--- config.mk ---
export PLATFORM = asap7
export DESIGN_NAME = out_fm_dump
export DESIGN_NICKNAME = d
export VERILOG_FILES = /design/src/rtl/cnn_accel_pkg.sv /design/src/rtl/out_fm_skid_fifo.sv /design/src/rtl/out_fm_dump.sv
export SDC_FILE = /design/constraint.sdc
export NUM_CORES = 1
export LEC_CHECK = 0
export BUFFER_PORTS_ARGS = -buffer_cell BUFx2_ASAP7_75t_R
export CAP_MARGIN = 20
export CORE_MARGIN = 1
export CORE_UTILIZATION = 55
export CORNER = TC
export DETAILED_ROUTE_END_ITERATION = 7
export HOLD_SLACK_MARGIN = 6.0
export PLACE_DENSITY = 0.79
export SLEW_MARGIN = 20
export SYNTH_ARGS = -nofsm -noshare
export SYNTH_HDL_FRONTEND = slang
export SYNTH_HIERARCHICAL = 1
export SYNTH_MINIMUM_KEEP_SIZE = 0
export SYNTH_SLANG_ARGS = --single-unit
--- constraint.sdc ---
# times in ps, capacitances in fF
create_clock -name clk -period 375 [get_ports clk]
set_input_delay 75 -clock clk [delete_from_list [all_inputs] [get_ports clk]]
set_output_delay 75 -clock clk [all_outputs]
set_load 1 [all_outputs]
--- src/rtl/cnn_accel_pkg.sv ---
// Shared constants and state encoding for the CNN accelerator tile engines.
package cnn_accel_pkg;

    // Default tile geometry and full output feature map size.
    localparam int TN_DEF = 16;
    localparam int TR_DEF = 64;
    localparam int TC_DEF = 16;
    localparam int R_DEF  = 128;
    localparam int C_DEF  = 128;

    // Derived sizes: words per tile, words per full-map channel plane, words per tile channel.
    localparam int TOTAL_DEF = TN_DEF * TR_DEF * TC_DEF;
    localparam int RC_DEF    = R_DEF * C_DEF;
    localparam int TRTC_DEF  = TR_DEF * TC_DEF;

    // Dump sequencer states.
    typedef enum logic [1:0] {
        ST_IDLE  = 2'd0,
        ST_READ  = 2'd1,
        ST_DRAIN = 2'd2,
        ST_DONE  = 2'd3
    } dump_state_e;

endpackage

--- src/rtl/out_fm_skid_fifo.sv ---
// Two-entry FIFO holding {memory address, data} pairs returned from the out_fm buffer.
module out_fm_skid_fifo #(
    parameter int W = 64
) (
    input  logic         clk,
    input  logic         rst,
    input  logic         clr,
    input  logic         push,
    input  logic [W-1:0] din,
    input  logic         pop,
    output logic [W-1:0] dout,
    output logic [1:0]   count
);

    logic [W-1:0] mem_q [2];
    logic         wr_ptr_q;
    logic         rd_ptr_q;
    logic [1:0]   count_q;

    // Storage, pointers and occupancy; clr empties the FIFO synchronously.
    always_ff @(posedge clk or negedge rst) begin
        if (!rst) begin
            // NOTE: only two entries, and the stream data output must read zero
            // while in reset, so the storage is reset along with the pointers.
            mem_q[0] <= '0;
            mem_q[1] <= '0;
            wr_ptr_q <= 1'b0;
            rd_ptr_q <= 1'b0;
            count_q  <= 2'd0;
        end else if (clr) begin
            wr_ptr_q <= 1'b0;
            rd_ptr_q <= 1'b0;
            count_q  <= 2'd0;
        end else begin
            if (push) begin
                mem_q[wr_ptr_q] <= din;
                wr_ptr_q        <= ~wr_ptr_q;
            end
            if (pop) begin
                rd_ptr_q <= ~rd_ptr_q;
            end
            // Simultaneous push and pop leaves the count unchanged.
            count_q <= count_q + {1'b0, push} - {1'b0, pop};
        end
    end

    assign dout  = mem_q[rd_ptr_q];
    assign count = count_q;

endmodule

--- src/rtl/out_fm_dump.sv ---
// Drains one output-feature-map tile from the out_fm buffer onto an (addr, data) stream.
module out_fm_dump
    import cnn_accel_pkg::*;
#(
    parameter int AW  = 16,
    parameter int DW  = 32,
    parameter int MAW = 32,
    parameter int Tn  = TN_DEF,
    parameter int Tr  = TR_DEF,
    parameter int Tc  = TC_DEF,
    parameter int R   = R_DEF,
    parameter int C   = C_DEF
) (
    input  logic           clk,
    input  logic           rst,
    input  logic           dump_start,
    input  logic           dump_tile_reset,
    input  logic [MAW-1:0] tile_base_addr,
    output logic           busy,
    output logic           dump_done,
    output logic           out_fm_rd_ena,
    output logic [AW-1:0]  out_fm_rd_addr,
    input  logic [DW-1:0]  out_fm_rd_data,
    output logic           m_valid,
    input  logic           m_ready,
    output logic [DW-1:0]  m_data,
    output logic [MAW-1:0] m_addr
);

    localparam int             TOTAL    = Tn * Tr * Tc;
    localparam logic [AW-1:0]  LAST_IDX = AW'(TOTAL - 1);
    localparam logic [AW-1:0]  LAST_C   = AW'(Tc - 1);
    localparam logic [AW-1:0]  LAST_R   = AW'(Tr - 1);
    localparam logic [MAW-1:0] RC_STEP  = MAW'(R * C);
    localparam logic [MAW-1:0] C_STEP   = MAW'(C);

    dump_state_e    state_q;
    logic           dump_start_q;
    logic           busy_q;
    logic           done_q;
    logic [AW-1:0]  rd_cnt_q;
    logic [AW-1:0]  c_q;
    logic [AW-1:0]  r_q;
    logic [MAW-1:0] ch_base_q;
    logic [MAW-1:0] row_base_q;
    logic           inflight_q;
    logic [MAW-1:0] pipe_addr_q;

    logic           start_edge;
    logic           pop;
    logic           rd_fire;
    logic [2:0]     occ;
    logic [1:0]     fifo_count;
    logic [MAW+DW-1:0] fifo_dout;

    assign start_edge = dump_start & ~dump_start_q;
    assign pop        = m_valid & m_ready;
    assign occ        = {1'b0, fifo_count} + {2'b0, inflight_q};
    // Issue only while (buffered + in flight - leaving now) stays below the FIFO depth.
    assign rd_fire    = (state_q == ST_READ) && !dump_tile_reset &&
                        (occ < (3'd2 + {2'b0, pop}));

    // Registered copy of dump_start for rising-edge detection.
    always_ff @(posedge clk or negedge rst) begin
        if (!rst) begin
            // NOTE: state elements use non-blocking assignments so every flop
            // samples pre-edge values regardless of block evaluation order.
            dump_start_q <= 1'b0;
        end else begin
            dump_start_q <= dump_start;
        end
    end

    // Dump sequencer with registered busy and completion pulse.
    always_ff @(posedge clk or negedge rst) begin
        if (!rst) begin
            state_q <= ST_IDLE;
            busy_q  <= 1'b0;
            done_q  <= 1'b0;
        end else if (dump_tile_reset) begin
            state_q <= ST_IDLE;
            busy_q  <= 1'b0;
            done_q  <= 1'b0;
        end else begin
            done_q <= 1'b0;
            case (state_q)
                ST_IDLE: begin
                    if (start_edge) begin
                        state_q <= ST_READ;
                        busy_q  <= 1'b1;
                    end
                end
                ST_READ: begin
                    if (rd_fire && (rd_cnt_q == LAST_IDX)) begin
                        state_q <= ST_DRAIN;
                    end
                end
                ST_DRAIN: begin
                    // Last word: the only one buffered, nothing left in flight.
                    if (pop && (fifo_count == 2'd1) && !inflight_q) begin
                        state_q <= ST_DONE;
                        busy_q  <= 1'b0;
                        done_q  <= 1'b1;
                    end
                end
                ST_DONE: begin
                    state_q <= ST_IDLE;
                end
                default: begin
                    state_q <= ST_IDLE;
                end
            endcase
        end
    end

    // Linear buffer address plus multiplier-free memory address walk (c fastest, then r, then n).
    always_ff @(posedge clk or negedge rst) begin
        if (!rst) begin
            rd_cnt_q   <= '0;
            c_q        <= '0;
            r_q        <= '0;
            ch_base_q  <= '0;
            row_base_q <= '0;
        end else if (dump_tile_reset) begin
            rd_cnt_q   <= '0;
            c_q        <= '0;
            r_q        <= '0;
            ch_base_q  <= '0;
            row_base_q <= '0;
        end else if ((state_q == ST_IDLE) && start_edge) begin
            rd_cnt_q   <= '0;
            c_q        <= '0;
            r_q        <= '0;
            ch_base_q  <= tile_base_addr;
            row_base_q <= tile_base_addr;
        end else if (rd_fire) begin
            rd_cnt_q <= rd_cnt_q + AW'(1);
            if (c_q == LAST_C) begin
                c_q <= '0;
                if (r_q == LAST_R) begin
                    r_q        <= '0;
                    ch_base_q  <= ch_base_q + RC_STEP;
                    row_base_q <= ch_base_q + RC_STEP;
                end else begin
                    r_q        <= r_q + AW'(1);
                    row_base_q <= row_base_q + C_STEP;
                end
            end else begin
                c_q <= c_q + AW'(1);
            end
        end
    end

    // One-stage pipeline carrying the memory address alongside the buffer read.
    always_ff @(posedge clk or negedge rst) begin
        if (!rst) begin
            inflight_q  <= 1'b0;
            pipe_addr_q <= '0;
        end else if (dump_tile_reset) begin
            inflight_q  <= 1'b0;
        end else begin
            inflight_q <= rd_fire;
            if (rd_fire) begin
                pipe_addr_q <= row_base_q + MAW'(c_q);
            end
        end
    end

    out_fm_skid_fifo #(
        .W (MAW + DW)
    ) u_fifo (
        .clk   (clk),
        .rst   (rst),
        .clr   (dump_tile_reset),
        .push  (inflight_q),
        .din   ({pipe_addr_q, out_fm_rd_data}),
        .pop   (pop),
        .dout  (fifo_dout),
        .count (fifo_count)
    );

    assign busy           = busy_q;
    assign dump_done      = done_q;
    assign out_fm_rd_ena  = rd_fire;
    assign out_fm_rd_addr = rd_cnt_q;
    assign m_valid        = (fifo_count != 2'd0);
    assign m_addr         = fifo_dout[MAW+DW-1:DW];
    assign m_data         = fifo_dout[DW-1:0];

endmodule

--- asap7_excerpts/config.mk ---
# Excerpt of asap7/config.mk
# The design's config.mk overrides what is set with ?=.
export DONT_USE_CELLS          = *x1p*_ASAP7* *xp*_ASAP7*
export DONT_USE_CELLS          += SDF* ICG*
export IO_PLACER_H             ?= M4
export IO_PLACER_V             ?= M5
export PLACE_DENSITY ?= 0.60
export MIN_ROUTING_LAYER       ?= M2
export MIN_CLK_ROUTING_LAYER   ?= M4
export MAX_ROUTING_LAYER       ?= M7
--- asap7_excerpts/tech.lef ---
# Excerpt of asap7/lef/asap7_tech_1x_201209.lef
LAYER M1
  TYPE ROUTING ;
  DIRECTION VERTICAL ;
  PITCH 0.036 ;
  WIDTH 0.018 ;
END M1
LAYER M2
  TYPE ROUTING ;
  DIRECTION HORIZONTAL ;
  WIDTH 0.018 ;
  PITCH 0.045 0.036 ;
END M2
LAYER M3
  TYPE ROUTING ;
  DIRECTION VERTICAL ;
  PITCH 0.036 ;
  WIDTH 0.018 ;
END M3
LAYER M4
  TYPE ROUTING ;
  DIRECTION HORIZONTAL ;
  PITCH 0.048 ;
  WIDTH 0.024 ;
END M4
LAYER M5
  TYPE ROUTING ;
  DIRECTION VERTICAL ;
  PITCH 0.048 ;
  WIDTH 0.024 ;
END M5
LAYER M6
  TYPE ROUTING ;
  DIRECTION HORIZONTAL ;
  PITCH 0.064 ;
  WIDTH 0.032 ;
END M6
LAYER M7
  TYPE ROUTING ;
  DIRECTION VERTICAL ;
  PITCH 0.064 ;
  WIDTH 0.032 ;
  TYPE ROUTING ;
  DIRECTION VERTICAL ;
END M7
# Excerpt of asap7/lef/asap7sc7p5t_28_R_1x_220121a.lef
SITE asap7sc7p5t
  CLASS CORE ;
  SIZE 0.054 BY 0.270 ;
END asap7sc7p5t
--- asap7_excerpts/setRC.tcl ---
# Excerpt of asap7/setRC.tcl
# kohm/um and fF/um, for estimates until the routed wires are extracted.
set_layer_rc -layer M2 -resistance 4.62311E-02 -capacitance 1.84542E-01
set_layer_rc -layer M3 -resistance 3.63251E-02 -capacitance 1.53955E-01
set_layer_rc -layer M4 -resistance 2.03083E-02 -capacitance 1.89434E-01
set_layer_rc -layer M5 -resistance 1.93005E-02 -capacitance 1.71593E-01
set_layer_rc -layer M6 -resistance 1.18619E-02 -capacitance 1.76146E-01
set_layer_rc -layer M7 -resistance 1.25311E-02 -capacitance 1.47030E-01
set_wire_rc -signal -resistance 3.23151E-02 -capacitance 1.73323E-01
set_wire_rc -clock -resistance 5.13971E-02 -capacitance 1.44549E-01
--- asap7_excerpts/cells.lib ---
/* Parts of the Liberty data used for synthesis and timing (excerpt, values as in the source). It
   holds, for a selection of cell families, the type with the most total area after synthesis of run
   1. It also covers part of the worst setup path after synthesis of run 1. Some of that path's arcs
   have their delay table, in full. Of an arc's conditions, only those that set its delay on the
   path are kept. The other tables are samples, cut to their first index points. All files have the
   units and conditions of the first. Other cells, attributes and tables are omitted. */
/* asap7/lib/NLDM/asap7sc7p5t_AO_RVT_TT_nldm_211120.lib.gz */
library (asap7sc7p5t_AO_RVT_TT_nldm_211120) {
  delay_model : table_lookup;
  capacitive_load_unit (1,ff);
  leakage_power_unit : "1pW";
  time_unit : "1ps";
  voltage_unit : "1V";
  input_threshold_pct_fall : 50;
  input_threshold_pct_rise : 50;
  nom_temperature : 25;
  nom_voltage : 0.7;
  output_threshold_pct_fall : 50;
  output_threshold_pct_rise : 50;
  slew_lower_threshold_pct_fall : 10;
  slew_lower_threshold_pct_rise : 10;
  slew_upper_threshold_pct_fall : 90;
  slew_upper_threshold_pct_rise : 90;
  operating_conditions (PVT_0P7V_25C) {
    process : 1;
    temperature : 25;
    voltage : 0.7;
  }
  cell (AO21x1_ASAP7_75t_R) {
    area : 0.08748;
    leakage_power () {
      value : 121.333;
    }
    pin (Y) {
      direction : output;
      function : "(A1 * A2) + (B)";
      max_capacitance : 46.08;
    }
    pin (A1) {
      direction : input;
      capacitance : 0.556025;
    }
    pin (A2) {
      direction : input;
      capacitance : 0.57002;
    }
    pin (B) {
      direction : input;
      capacitance : 0.570737;
    }
  }
}
/* asap7/lib/NLDM/asap7sc7p5t_OA_RVT_TT_nldm_211120.lib.gz */
library (asap7sc7p5t_OA_RVT_TT_nldm_211120) {
  lu_table_template (delay_template_7x7_x1) {
    variable_1 : input_net_transition;
    variable_2 : total_output_net_capacitance;
  }
  cell (OA211x2_ASAP7_75t_R) {
    area : 0.11664;
    pin (Y) {
      direction : output;
      function : "(A1 * B * C) + (A2 * B * C)";
      max_capacitance : 92.16;
      timing () {
        related_pin : "B";
        timing_sense : positive_unate;
        timing_type : combinational;
        when : "(A1 * A2 * C)";
        cell_fall (delay_template_7x7_x1) {
          index_1 ("5, 10, 20, 40, 80, 160, 320");
          index_2 ("1.44, 2.88, 5.76, 11.52, 23.04, 46.08, 92.16");
          values ( \
            "35.09, 39.0991, 45.5272, 56.2338, 75.6081, 113.393, 188.486", \
            "36.8354, 40.8781, 47.2683, 57.9714, 77.4708, 115.231, 190.341", \
            "40.1358, 44.159, 50.5925, 61.3056, 80.8182, 118.601, 193.693", \
            "47.7278, 51.6978, 58.1822, 68.9126, 88.4301, 126.244, 201.343", \
            "61.6576, 65.7377, 72.195, 82.9658, 102.491, 140.269, 215.308", \
            "82.877, 87.5061, 94.5731, 105.796, 125.486, 163.275, 238.28", \
            "113.474, 118.779, 126.622, 138.773, 158.961, 196.839, 271.905" \
          );
        }
      }
    }
    pin (A1) {
      direction : input;
      capacitance : 0.488092;
    }
    pin (A2) {
      direction : input;
      capacitance : 0.516908;
    }
    pin (B) {
      direction : input;
      capacitance : 0.393812;
    }
    pin (C) {
      direction : input;
      capacitance : 0.404454;
    }
  }
  cell (OA21x2_ASAP7_75t_R) {
    area : 0.10206;
    leakage_power () {
      value : 177.822;
    }
    pin (Y) {
      direction : output;
      function : "(A1 * B) + (A2 * B)";
      max_capacitance : 92.16;
    }
    pin (A1) {
      direction : input;
      capacitance : 0.554684;
    }
    pin (A2) {
      direction : input;
      capacitance : 0.584891;
    }
    pin (B) {
      direction : input;
      capacitance : 0.572654;
    }
  }
}
/* asap7/lib/NLDM/asap7sc7p5t_SEQ_RVT_TT_nldm_220123.lib */
library (asap7sc7p5t_SEQ_RVT_TT_nldm_220123) {
  lu_table_template (delay_template_7x7) {
    variable_1 : input_net_transition;
    variable_2 : total_output_net_capacitance;
  }
  power_lut_template (passive_power_template_7x1) {
    variable_1 : input_transition_time;
  }
  cell (DFFASRHQNx1_ASAP7_75t_R) {
    area : 0.37908;
    leakage_power () {
      value : 288.555;
    }
    pin (QN) {
      direction : output;
      function : "IQN";
      max_capacitance : 46.08;
      timing () {
        related_pin : "CLK";
        timing_sense : non_unate;
        timing_type : rising_edge;
        cell_fall (delay_template_7x7) {
          index_1 ("5, 10, 20, 40, 80, 160, 320");
          index_2 ("0.72, 1.44, 2.88, 5.76, 11.52, 23.04, 46.08");
          values ( \
            "52.3163, 58.133, 67.2161, 80.6453, 102.26, 141.037, 216.121", \
            "54.0278, 59.8579, 68.9454, 82.3745, 103.994, 142.767, 217.848", \
            "57.3852, 63.2169, 72.3062, 85.7377, 107.359, 146.133, 221.215", \
            "63.0432, 68.8819, 77.9739, 91.4094, 113.046, 151.79, 226.828", \
            "71.2421, 77.1001, 86.1947, 99.6339, 121.274, 160.028, 235.072", \
            "82.509, 88.3227, 97.4044, 110.844, 132.466, 171.227, 246.26", \
            "97.6352, 103.419, 112.47, 125.896, 147.549, 186.348, 261.403" \
          );
        }
      }
    }
    pin (CLK) {
      direction : input;
      capacitance : 0.462899;
      internal_power () {
        when : "(!D * !RESETN * !SETN * !QN)";
        rise_power (passive_power_template_7x1) {
          index_1 ("5, 10, 20");
          values ( \
            "0.267014, 0.264108, 0.259228" \
          );
        }
      }
    }
    pin (D) {
      direction : input;
      capacitance : 0.561679;
    }
    pin (RESETN) {
      direction : input;
      capacitance : 0.73979;
    }
    pin (SETN) {
      direction : input;
      capacitance : 1.07945;
    }
    ff (IQN,IQNN) {
      clear : "!SETN";
      clocked_on : "CLK";
      next_state : "!D";
      preset : "!RESETN";
    }
  }
}
/* asap7/lib/NLDM/asap7sc7p5t_SIMPLE_RVT_TT_nldm_211120.lib.gz */
library (asap7sc7p5t_SIMPLE_RVT_TT_nldm_211120) {
  lu_table_template (delay_template_7x7_x1) {
    variable_1 : input_net_transition;
    variable_2 : total_output_net_capacitance;
  }
  cell (OR4x1_ASAP7_75t_R) {
    area : 0.10206;
    pin (Y) {
      direction : output;
      function : "(A) + (B) + (C) + (D)";
      max_capacitance : 46.08;
      timing () {
        related_pin : "C";
        timing_sense : positive_unate;
        timing_type : combinational;
        cell_fall (delay_template_7x7_x1) {
          index_1 ("5, 10, 20, 40, 80, 160, 320");
          index_2 ("0.72, 1.44, 2.88, 5.76, 11.52, 23.04, 46.08");
          values ( \
            "35.9731, 40.037, 46.6531, 57.6871, 77.3839, 115.103, 189.812", \
            "37.0221, 41.0928, 47.6996, 58.7343, 78.4318, 116.153, 190.878", \
            "39.0437, 43.1296, 49.7185, 60.7637, 80.4681, 118.192, 192.902", \
            "42.902, 46.9748, 53.553, 64.5761, 84.3151, 121.999, 196.723", \
            "48.9047, 53.1594, 59.9944, 71.2785, 91.1183, 128.847, 203.599", \
            "57.799, 62.252, 69.3914, 80.9664, 101.113, 139.253, 214.079", \
            "72.4638, 77.395, 85.0351, 97.0847, 117.632, 155.857, 231.049" \
          );
        }
      }
    }
    pin (A) {
      direction : input;
      capacitance : 0.596175;
    }
    pin (B) {
      direction : input;
      capacitance : 0.551855;
    }
    pin (C) {
      direction : input;
      capacitance : 0.547777;
    }
    pin (D) {
      direction : input;
      capacitance : 0.567232;
    }
  }
}
## After elaboration in Yosys (flattened, before gate mapping)

Index checks and enable logic that the tools add are counted.
Widths: inputs -> output; s select.

| word-level totals | value |
|---|---|
| memory bits (read-only) | 0 |
| RAM bits | 0 |
| memories | 0 |
| bits of input ports | 69 |
| bits in latches | 0 |
| register bits after elaboration | 282 |

| cells by class | value |
|---|---|
| bitwise gates (word level) | 8 |
| eq/ne operators | 10 |
| reduce and logical (&&, ||, !) cells | 23 |
| divide/modulo/power cells | 0 |
| multiply operators | 0 |
| magnitude comparators | 4 |
| shift operators | 0 |
| muxes and demuxes | 46 |
| $add $sub $neg | 10 |

Operator list:

| operator | count |
|---|---|
| $mux 32 | 10 |
| $mux 64 | 4 |
| $mux 16 | 12 |
| $bwmux 128 | 1 |
| $demux 64 s1 | 1 |
| $add 16x1->16 const B | 3 |
| $add 32x15->32 const B | 1 |
| $add 32x16->32 | 1 |
| $add 32x8->32 const B | 1 |
| $eq 16x14->1 const B | 1 |
| $eq 16x4->1 const B | 1 |
| $eq 16x6->1 const B | 1 |
| $reduce_bool 3->1 | 4 |
| $mux 1 | 11 |
| $mux 2 | 5 |
| $reduce_and 3->1 | 3 |
| $pmux 2 s4 | 1 |
| $logic_and 1x1->1 | 7 |
| $ne 3x3->1 const B | 2 |
| $reduce_and 2->1 | 3 |
| $reduce_bool 2->1 | 3 |
| $eq 2x1->1 const B | 2 |
| $eq 2x2->1 const B | 2 |
| $ge 2x2->1 const B | 2 |
| other kinds (13) | 19 |

## Logic depth before layout (Yosys ltp)

Gate-level depths: netlist of run 1.

| logic depth | value |
|---|---|
| depth in word-level cells | 9 |
| depth in mapped cells | 11 |
| depth with buffers taken out | 9 |

## Cells and area by module

Netlist of run 1, hierarchy kept.

By module, submodules not included:

| module | area an instance (sq um) | instances | cells an instance |
|---|---|---|---|
| out_fm_dump | 147.083 | 1 | 1076 |
| out_fm_skid_fifo | 94.916 | 1 | 646 |

## Worst setup path after synthesis of run 1

OpenSTA, ideal clock, no wires.

| path | value |
|---|---|
| kind | reg2reg |
| start | register row_base_q[11] |
| end | register row_base_q[24] |
| slack | -9.3 ps |
| path buffers | 2 |
| data arrival time | 356.3 ps |
| data required time | 347.0 ps |
| setup time | 28.0 ps |
| stages on the path, launching flop included | 10 |
| clock period less this slack | 384.3 ps |
| path through | DFFASRHQNx1 -> BUFx6f -> OR5x1 -> OR5x1 -> BUFx3 -> OA21x2 -> OR3x1 -> OA211x2 -> OR4x1 -> OAI21x1 |

| on the way | value |
|---|---|
| longest elaborated chain between the ends | 6 |

RTL lines:

| item | RTL line | text |
|---|---|---|
| start, declared | out_fm_dump.sv:45 | `logic [MAW-1:0] row_base_q;` |
| start signal, assigned | out_fm_dump.sv:135 | `row_base_q <= tile_base_addr;` |
| start signal, assigned | out_fm_dump.sv:143 | `row_base_q <= ch_base_q + RC_STEP;` |
| start signal, assigned | out_fm_dump.sv:146 | `row_base_q <= row_base_q + C_STEP;` |
| $add 32x8->32 | out_fm_dump.sv:146 |  |
| $mux 32 | out_fm_dump.sv:140 | `if (r_q == LAST_R) begin` |
| $mux 32 | out_fm_dump.sv:138 | `if (c_q == LAST_C) begin` |
| $mux 32 | out_fm_dump.sv:136 | `end else if (rd_fire) begin` |
| $mux 32 | out_fm_dump.sv:130 | `end else if ((state_q == ST_IDLE) && start_edge) begin` |
| $mux 32 | out_fm_dump.sv:124 | `end else if (dump_tile_reset) begin` |

Every way passes these cells. The select of a mux whose other input is x is not followed.
A chain may end at the register's enable or synchronous reset.

## Final worst setup path of run 1

| path | value |
|---|---|
| start | register state_q[1] |
| end | output port out_fm_rd_ena |

| on the way | value |
|---|---|
| longest elaborated chain between the ends | 3 |

RTL lines:

| item | RTL line | text |
|---|---|---|
| start, declared | out_fm_dump.sv:37 | `dump_state_e state_q;` |
| start signal, assigned | out_fm_dump.sv:77 | `state_q <= ST_IDLE;` |
| start signal, assigned | out_fm_dump.sv:81 | `state_q <= ST_IDLE;` |
| start signal, assigned | out_fm_dump.sv:89 | `state_q <= ST_READ;` |
| $eq 2x1->1 | out_fm_dump.sv:60 | `assign rd_fire = (state_q == ST_READ) && !dump_tile_reset &&` |
| $logic_and 1x1->1 (2 in series) | out_fm_dump.sv:60 |  |
| end, declared | out_fm_dump.sv:21 | `output logic out_fm_rd_ena,` |

Every way passes these cells.

## The excerpt's cells in the synthesized netlist of run 1

Instances and area:

| cell type | count | area of all instances (sq um) |
|---|---|---|
| DFFASRHQNx1 | 282 | 106.901 |
| OA21x2 | 136 | 13.880 |
| AO21x1 | 157 | 13.734 |
| OR4x1 | 34 | 3.470 |
| OA211x2 | 29 | 3.383 |
| other types (38) | 1084 | 100.631 |
| total | 1722 | 241.999 |

## Slew, load and delay along the worst setup path after synthesis of run 1

OpenSTA, ideal clock, no wires.

| launch | value |
|---|---|
| kind | reg2reg |
| launch clock arrival | 0.0 ps |

Arc by arc:

| cell type | timing arc | edges | input transition (ps) | output load (fF) | arc delay (ps) | arrival at the output (ps) |
|---|---|---|---|---|---|---|
| DFFASRHQNx1 | CLK to QN | rise to fall | 0.0 | 1.20 | 54.5 | 54.5 |
| BUFx6f | A to Y | fall to fall | 25.6 | 5.64 | 25.1 | 79.6 |
| OR5x1 | E to Y | fall to fall | 11.5 | 4.08 | 63.6 | 143.1 |
| OR5x1 | E to Y | fall to fall | 39.5 | 0.63 | 51.0 | 194.1 |
| BUFx3 | A to Y | fall to fall | 15.5 | 5.73 | 26.3 | 220.4 |
| OA21x2 | A1 to Y | fall to fall | 17.5 | 0.55 | 24.9 | 245.3 |
| OR3x1 | C to Y | fall to fall | 8.6 | 0.39 | 27.1 | 272.4 |
| OA211x2 | B to Y | fall to fall | 9.8 | 0.55 | 34.2 | 306.7 |
| OR4x1 | C to Y | fall to fall | 12.5 | 1.25 | 40.5 | 347.2 |
| OAI21x1 | B to Y | fall to rise | 18.0 | 0.56 | 9.1 | 356.3 |

| end of the path | value |
|---|---|
| data arrival time | 356.3 ps |
| data required time | 347.0 ps |
| slack | -9.3 ps |

==> results_dict.tcl, run 1 <==
set metrics [dict create \
    synthTopCellsByCount "DFFASRHQNx1 (282), INVx1 (173), AO21x1 (157), OA21x2 (136), NAND2x1 (134)" \
    r2r.worst_path.cells 10 \
    yosys_most_used_dff "DFFASRHQNx1" \
    cts.sinks 282 \
    first_pass_iters 4 \
    p_per_area_nw_per_um2 11200 \
    crit_path_start "state_q[1]" \
    postSynthCellCount 1722 \
    fin_crit_ps 370 \
    leakage_nw 232 \
    critPathKind "reg2out" \
    core_area_um2 434 \
    vias 17700 \
    place_area_um2 271 \
    required_ps 300 \
    io_buffers 152 \
    synth_top_area_cell "DFFASRHQNx1" \
    ys_seq_area_share_pct 44.2 \
    ant_nets 0 \
    rsz0062_at_grt "yes" \
    row_count 77 \
    cts_root_buffer "BUFx4" \
    die_h_um 23.0 \
    relSlewSlack_pct 50.6 \
    worst_path_max_delay_cell "DFFASRHQNx1" \
    cp_slowest_stage_delay_ps 60 \
    arrival_ps 295 \
    cpMostUsedCell "BUFx6f" \
    stdcell_count 2435 \
    grt_max_degree 88 \
    design_area_um2 289 \
    clock_latency_ps 101 \
    setup_viol 0 \
    final_util_pct 66.6 \
    synth_largest_type_area_fraction_pct 44.2 \
    die_w_um 23.0 \
    r2r_slack_ps 5 \
    async_reset_ff_share_pct 100 \
    r2r_start "state_q[1]" \
    track_usage_pct 11.6 \
    status "finished clean" \
    fmax_mhz 2700 \
    startpoint_type "flop" \
    r2r-end "row_base_q[9]" \
    avgSynthCellArea_um2 0.141 \
    dieArea_um2 528 \
    synth-seq-cells 282 \
    vdd.ir_drop.worst_mv 5.96 \
    path_clk_slew_ps 15 \
    skew_ps 8.35 \
    gp_congestion 0.599 \
    cts_buffers 38 \
    antenna_cells 0 \
    routed_wl_mm 5.16 \
    start_util_pct 55.7 \
    crit_path_cell_trace "INVx1 -> OR3x1 -> AO221x2 -> BUFx6f -> INVx6 -> BUFx6f" \
    path_max_fanout 2 \
    grt_first_pass_wirelength_mm 8.17 \
    max-cap-violations 0 \
    final_nets 2323 \
    critPathCapture "out_fm_rd_ena" \
    syn2layout_area_growth_pct 19.5 \
    grt_pass1_vias 16100 \
    synth.most_common_cell "DFFASRHQNx1" \
    grt_overflow 0 \
    ys_warn_count 33 \
    final-hold-violation-count 0 \
    first_iter_violations 479 \
    yosys-top-cells-area "DFFASRHQNx1 (44%), OA21x2 (5.7%), AO21x1 (5.7%)" \
    remaining_drc_errors 0 \
    yosysUniqueCellTypes 43 \
    ios 153 \
    routedWlPerCell_um 2.12 \
    cts_buffer_depth 3 \
    drive_above_1_share_pct 40.2 \
    place_inst 2300 \
    slew_viol_final 0 \
    synth_area_um2 242 \
    final.period_utilization_pct 98.7 \
    cp-end-kind "output port" \
    tightest_slew_ps 158 \
    dp_hpwl_mm 3.69 \
    avgViaCountPerCell 7.25 \
    ctsHtreeMaxLevel 2 \
    min_path_type "in2reg" \
    cts_tree "built" \
]
-- kinds of logic (layout without fill, tap and decap cells) --
family,Yosys count,count (layout),synth area share [%]
fa+ha+maj,13,13,0.735
simple gates,553,553,20.5
xor+xnor,76,76,5.05
compound gates,501,501,22.0
flops,282,282,44.2
other cells,2,282,0.0361
buf+inv,295,574,7.51
-- registers in the layout (all words and copies together) (netlist names) --
| register | cells |
|---|---|
| u_fifo/wr_ptr_q | 1 |
| u_fifo/mem_q | 128 |
| dump_start_q | 1 |
| pipe_addr_q | 32 |
| u_fifo/rd_ptr_q | 1 |
| out_fm_rd_addr | 16 |
| c_q | 16 |
| inflight_q | 1 |
| dump_done | 1 |
| r_q | 16 |
| u_fifo/count | 2 |
| ch_base_q | 32 |
| row_base_q | 32 |
| busy | 1 |
| state_q | 2 |
-- per-layer routing --
layer | share of wire, % | routed length (um) | up-vias | GRT usage (%)
M5 | 2.5 | 127 | 0 | 2.41
M4 | 11 | 583 | 137 | 2.83
M2 | 36 | 1870 | 9784 | 28.1
M3 | 50 | 2580 | 1200 | 23.5
M1 | - | - | 6531 | -
M7 | 0 | 0 | - | 0
M6 | 0 | 0 | 0 | 0
-- cells in the final DEF (no fill, tap or decap), types with 15 or more instances in the layout --
master,synthesis,routed
XNOR2x2,51,51
BUFx6f,13,22
NAND2x1,134,110
OR2x2,49,49
AND3x1,47,47
NAND2x2,0,24
BUFx8,0,42
AO21x2,58,59
AND2x2,112,112
DFFASRHQNx1,282,282
OAI21x1,48,48
AO32x1,15,15
NOR2x1,94,94
OA21x2,136,136
XOR2x2,23,23
BUFx3,9,119
BUFx2,88,193
OA211x2,29,29
OR3x1,57,57
OR4x1,34,34
INVx1,173,168
AO21x1,157,156
TIEHIx1,2,282
-- critical path: cells and delay by family, from the launching register on --
family                 cells  cell delay (ps)
DFF                        1               60
buffers and inverters      4               59
AOI/OAI and AO/OA          1               41
and+or+nand+nor            1               34
-- how the worst min path moves through the flow --
stage	from	end	slack, ps	depth (start not counted)
after floorplan	rst	busy	54	0
after CTS	tile_base_addr[14]	row_base_q[14]	7	4
after detailed placement	ch_base_q[22]	ch_base_q[22]	61	1
final	dump_start	dump_start_q	14	3
after global placement	ch_base_q[22]	ch_base_q[22]	59	1
after global routing	out_fm_rd_data[2]	u_fifo/mem_q[66]	6	3
-- repair_timing --
item | CTS | global route
hold buffers | 47 | 2
pin swaps | 1 | 28
resized for setup | 21 | 60
gates cloned | 1 | 3
endpoints found under the setup margin | 65 | 61
endpoints found under the hold margin | 128 | 2
setup buffers | 9 | 5
-- stage by stage --
stage	setup TNS [ps]	hold WS (ps)	setup slack [ps]	power, W
2_1_floorplan	-5.82	53.8	-2.96	0.00196
3_3_place_gp	0	59.5	9.01	0.00227
3_5_place_dp	0	60.8	3.41	0.00229
4_1_cts	0	7.08	0.0262	0.00315
5_1_grt	-115	6.11	-9.01	0.00335
6_report	0	14.4	4.86	0.00323
-- power breakdown --
| group | switching, W | internal (W) |
|---|---|---|
| Combinational | 0.000562 | 0.000726 |
| Clock | 0.000331 | 0.000506 |
| Sequential | 0.000159 | 0.000945 |
| Total | 0.00105 | 0.00218 |
-- area by class of cell --
| cell class | count | area [um2] |
|---|---|---|
| fill | 2156 | 145 |
| multi-input combinational | 1143 | 118 |
| sequential | 282 | 107 |
| timing repair buffer | 332 | 29.2 |
| tie | 282 | 12.3 |
| clock buffer | 63 | 9.94 |
| inverter | 174 | 7.77 |
| tap | 154 | 4.49 |
| clock inverter | 5 | 0.394 |
Note: power is estimated with default switching activity, not from simulation.
==> run 2: changes to the inputs <==
CORE_ASPECT_RATIO = 1.2   (was unset)
==> run 2 against run 1 <==
The flow now finishes with violations (setup timing). Non-clock buffer count decreased by 39. Clock power shrank 20%. Sequential power is essentially flat. Register-to-register slack barely moved. Via count shrank 1.8%. Clock skew is 0.36 ps higher. Die area about the same. First-iteration DRC count decreased by 26%. Setup slack lost 20 ps. Core utilization decreased by 1.5 points. Power down 7.0%. Critical path type unchanged.
==> results_dict.tcl, run 2 (synthesized netlist as in run 1, its figures left out) <==
set metrics [dict create \
    drive_above_1_share_pct 37.9 \
    slew_viol_final 0 \
    final_util_pct 65.1 \
    core_area_um2 434 \
    critPathKind "reg2out" \
    first_iter_violations 356 \
    ff_latch_area_um2 107 \
    fmax_mhz 2560 \
    routedWlPerCell_um 2.16 \
    rsz0062_at_grt "yes" \
    remaining_drc_errors 0 \
    ios 153 \
    syn2layout_area_growth_pct 16.6 \
    dp_slack_ps 8.47 \
    clock_latency_ps 87 \
    relSlewSlack_pct 48.9 \
    violations "setup timing" \
    io_buffers 152 \
    status "finished, violations left" \
    final-hold-violation-count 0 \
    max-cap-violations 0 \
    die_h_um 25.0 \
    setup_viol 14 \
    leakage_nw 223 \
    grt_overflow 0 \
    final.period_utilization_pct 104 \
    cts.sinks 282 \
    vias 17300 \
    multiInputGateArea_um2 118 \
    fill_cells 2187 \
    path_clk_slew_ps 17 \
    avgViaCountPerCell 7.31 \
    ant_nets 0 \
    p_per_area_nw_per_um2 10600 \
    gp_congestion 0.597 \
    cts_root_buffer "BUFx8" \
    skew_ps 8.70 \
    cts_buffer_depth 3 \
    grt_max_degree 76 \
    antenna_cells 0 \
    largest_register_ffs 128 \
    dp_hpwl_mm 3.77 \
    vdd.ir_drop.worst_mv 4.50 \
    path_max_fanout 36 \
    routed_wl_mm 5.12 \
    min_path_type "in2reg" \
    ctsHtreeMaxLevel 1 \
    cts_tree "built" \
    start_util_pct 55.8 \
    cts_buffers 17 \
    startpoint_type "flop" \
    required_ps 300 \
    cp-end-kind "output port" \
    row_count 84 \
    dieArea_um2 528 \
    arrival_ps 315 \
    fin_ws_ps -15.0 \
    final_nets 2263 \
    layout_common_cells "DFFASRHQNx1 (282), TIEHIx1 (282), INVx1 (167)" \
    track_usage_pct 11.5 \
    grt_pass1_vias 15800 \
    die_w_um 21.1 \
    regMostFlops "u_fifo/mem_q" \
    fin_crit_ps 390 \
    grt_first_pass_wirelength_mm 8.09 \
    tightest_slew_ps 164 \
    first_pass_iters 4 \
]
run 2: power breakdown:
part	total [W]	leakage, nW	switching [W]	internal (W)
clock network	0.000669	10.2	0.000317	0.000353
logic	0.00124	169	0.000547	0.000689
registers	0.00110	43.8	0.000156	0.000943
total	0.00300	223	0.00102	0.00198
run 2: repair_timing:
action | 4_1_cts | 5_1_grt
setup endpoints to repair | 61 | 57
setup buffers | 6 | 9
gates resized for setup | 4 | 38
pin swaps | 0 | 11
hold buffers | 2 | 3
cloned | 1 | 1
hold endpoints to repair | 27 | 3
run 2: worst max-delay path, stage by stage, from the launching register on:
cell and delay (ps):
DFFASRHQNx1 71, BUFx6f 31, BUFx12f 24, NAND2x2 27, OA21x2 25, BUFx2 20
run 2: routing by layer:
layer	global-route usage (%)	wire length, um
M2	27.5	1810
M3	24.6	2610
M4	2.02	570
M5	2.02	125
M6	0	0
M7	0	0
run 2: per-stage QoR:
| stage | cells | hold slack (ps) | instance area [um2] | total power, W | TNS (ps) |
|---|---|---|---|---|---|
| after detailed placement | 2320 | 60.3 | 272 | 0.00229 | 0 |
| final | 2371 | 9.55 | 282 | 0.00300 | -132 |
| after global placement | 2320 | 59.3 | 272 | 0.00227 | 0 |
| after global routing | 2371 | 6.10 | 282 | 0.00311 | -213 |
| after floorplan | 2002 | 53.8 | 254 | 0.00196 | -5.82 |
| after CTS | 2358 | 6.98 | 279 | 0.00296 | -28.3 |
run 2: layout make-up:
cell class / instances / share of cell area, %
multi-input cells: 1143 / 41.8
flip-flops and latches: 282 / 37.9
repair buffers: 293 / 9.00
tie cells: 282 / 4.37
inverters: 174 / 2.75
clock buffers: 24 / 2.20
well taps: 168 / 1.74
clock inverters: 5 / 0.248
run 2: path summary, 6_finish.rpt:
check / start / to / slack, ps / cells past startpoint
min in group asynchronous: rst / u_fifo/mem_q[75] / 10 / 2
setup reg to reg: r_q[5] / row_base_q[4] / 6 / 8
max in group asynchronous: rst / r_q[9] / 216 / 3
hold reg to reg: ch_base_q[22] / ch_base_q[22] / 60 / 1
setup / recovery: u_fifo/rd_ptr_q / m_addr[0] / -15 / 5
hold / removal: out_fm_rd_data[5] / u_fifo/mem_q[69] / 10 / 2
==> run 3: changes to the inputs <==
CORE_UTILIZATION = 60   (was 55)
PLACE_DENSITY = 0.82   (was 0.79)
clock period = 470 ps   (was 375 ps; I/O delays follow)
==> run 3 against run 2 <==
The flow now finishes without violations. Final area fell by 3.7%. Die area shrank 7.6%. Clock skew up 1.1 ps. Flip-flop and latch count is the same. Critical path depth is 1 lower.
==> results_dict.tcl, run 3 (synthesized netlist as in run 1, its figures left out) <==
set metrics [dict create \
    cts_buffers 16 \
    slew_viol_final 0 \
    first_pass_iters 4 \
    tightest_slew_ps 245 \
    startpoint_type "flop" \
    clock_latency_ps 88 \
    io_buffers 152 \
    setup_viol 0 \
    die_h_um 24 \
    ios 153 \
    critPathKind "reg2out" \
    cts_buffer_depth 3 \
    cts_repair_resize_count 0 \
    setup_tns_ps 0 \
    routedWlPerCell_um 2.19 \
    regMostFlops "u_fifo/mem_q" \
    wl_m2_mm 1.70 \
    final.period_utilization_pct 96.7 \
    wl_m3_mm 2.60 \
    rsz0062_at_grt "no" \
    m4_length_um 585 \
    dieArea_um2 488 \
    max-cap-violations 0 \
    cts.sinks 282 \
    ctsHtreeMaxLevel 1 \
    r2r.worst_path.cells 7 \
    syn2layout_area_growth_pct 12.2 \
    status "finished clean" \
    layout_common_cells "DFFASRHQNx1 (282), TIEHIx1 (282), INVx1 (173)" \
    grt_overflow 0 \
    leakage_nw 202 \
    track_usage_pct 12.2 \
    r2r-end "r_q[15]" \
    relSlewSlack_pct 23.3 \
    ant_nets 0 \
    drive_above_1_share_pct 33.9 \
    path_max_fanout 98 \
    crit_path_start "u_fifo/rd_ptr_q" \
    grt_first_pass_wirelength_mm 7.91 \
    largest_register_ffs 128 \
    core_area_um2 400 \
    p_per_area_nw_per_um2 8540 \
    final-hold-violation-count 0 \
    min_path_type "in2async" \
    dp_hpwl_mm 3.63 \
    antenna_cells 0 \
    finalPower_w 0.00232 \
    cts_tree "built" \
    row_count 81 \
    remaining_drc_errors 0 \
    final_nets 2169 \
    arrival_ps 361 \
    grt_pass1_vias 15300 \
    cp-end-kind "output port" \
    critPathCapture "m_data[29]" \
    vias 16900 \
    skew_ps 9.80 \
    routed_wl_mm 4.97 \
    vdd.ir_drop.worst_mv 4.09 \
    path_clk_slew_ps 23 \
    die_w_um 20.3 \
    gp_congestion 0.605 \
    r2r_slack_ps 67 \
    avgViaCountPerCell 7.46 \
    first_iter_violations 454 \
    fmax_mhz 2200 \
    r2r_start "r_q[4]" \
    start_util_pct 60.4 \
    grt_max_degree 123 \
    required_ps 376 \
    cts_root_buffer "BUFx8" \
    holdWs_ps 16.9 \
    fin_crit_ps 455 \
]
## run 3: cell types whose count changed in the layout (fill, tap and decap cells not counted), sizes merged
cell,previous run,this run
INV,178,179
CKINVDC,1,0
BUF,317,223
## run 3: per-stage QoR
step	worst slack, ps	util, %	area (um2)	cells
final	15.5	67.8	272	2271
after global routing	6.88	67.8	272	2271
after CTS	24.7	67.6	271	2267
after detailed placement	59.3	65.9	264	2239
after global placement	61.9	65.9	264	2239
after floorplan	85.7	-	254	2002
## run 3: power by group
group | leakage [nW] | internal [W] | switching (W) | total, W
clock network | 10.1 | 0.000280 | 0.000250 | 0.000530
registers | 43.8 | 0.000751 | 0.000128 | 0.000879
logic | 148 | 0.000503 | 0.000406 | 0.000910
total | 202 | 0.00153 | 0.000784 | 0.00232
## run 3: repair_timing
action                                  in CTS  in global routing
hold endpoints to repair                     0                  5
setup buffers                                0                  0
endpoints found under the setup margin       0                  0
hold buffers                                 0                  2
## run 3: worst min-delay path by stage
stage / start / endpoint / slack (ps) / cells past startpoint
5_1_grt: rst / u_fifo/mem_q[9] / 13 / 2
6_report: rst / u_fifo/mem_q[75] / 17 / 2
2_1_floorplan: ch_base_q[22] / ch_base_q[22] / 57 / 1
3_5_place_dp: ch_base_q[22] / ch_base_q[22] / 60 / 1
4_1_cts: dump_start / dump_start_q / 8 / 1
3_3_place_gp: ch_base_q[22] / ch_base_q[22] / 60 / 1
## run 3: final cells by class
cell class                 count  area [um2]
clock buffer                  23        6.15
clock inverter                 5       0.467
fill                        2046         129
inverter                     174        7.64
multi-input combinational   1143         117
sequential                   282         107
tap                          162        4.72
tie                          282        12.3
timing repair buffer         200        16.5
## run 3: worst max-delay path, stage by stage, from the launching register on
cell         delay, ps
DFFASRHQNx1         67
BUFx6f              40
NAND2x1             48
OA21x2              29
BUFx2               20
## run 3: metal layers
metal	up-vias	part of all wire, %	GRT usage, %
M3	1276	52	26.5
M5	0	1.7	1.76
M7	-	0	0
M1	6207	-	-
M6	0	0	0
M2	9354	34	29.1
M4	94	12	1.97
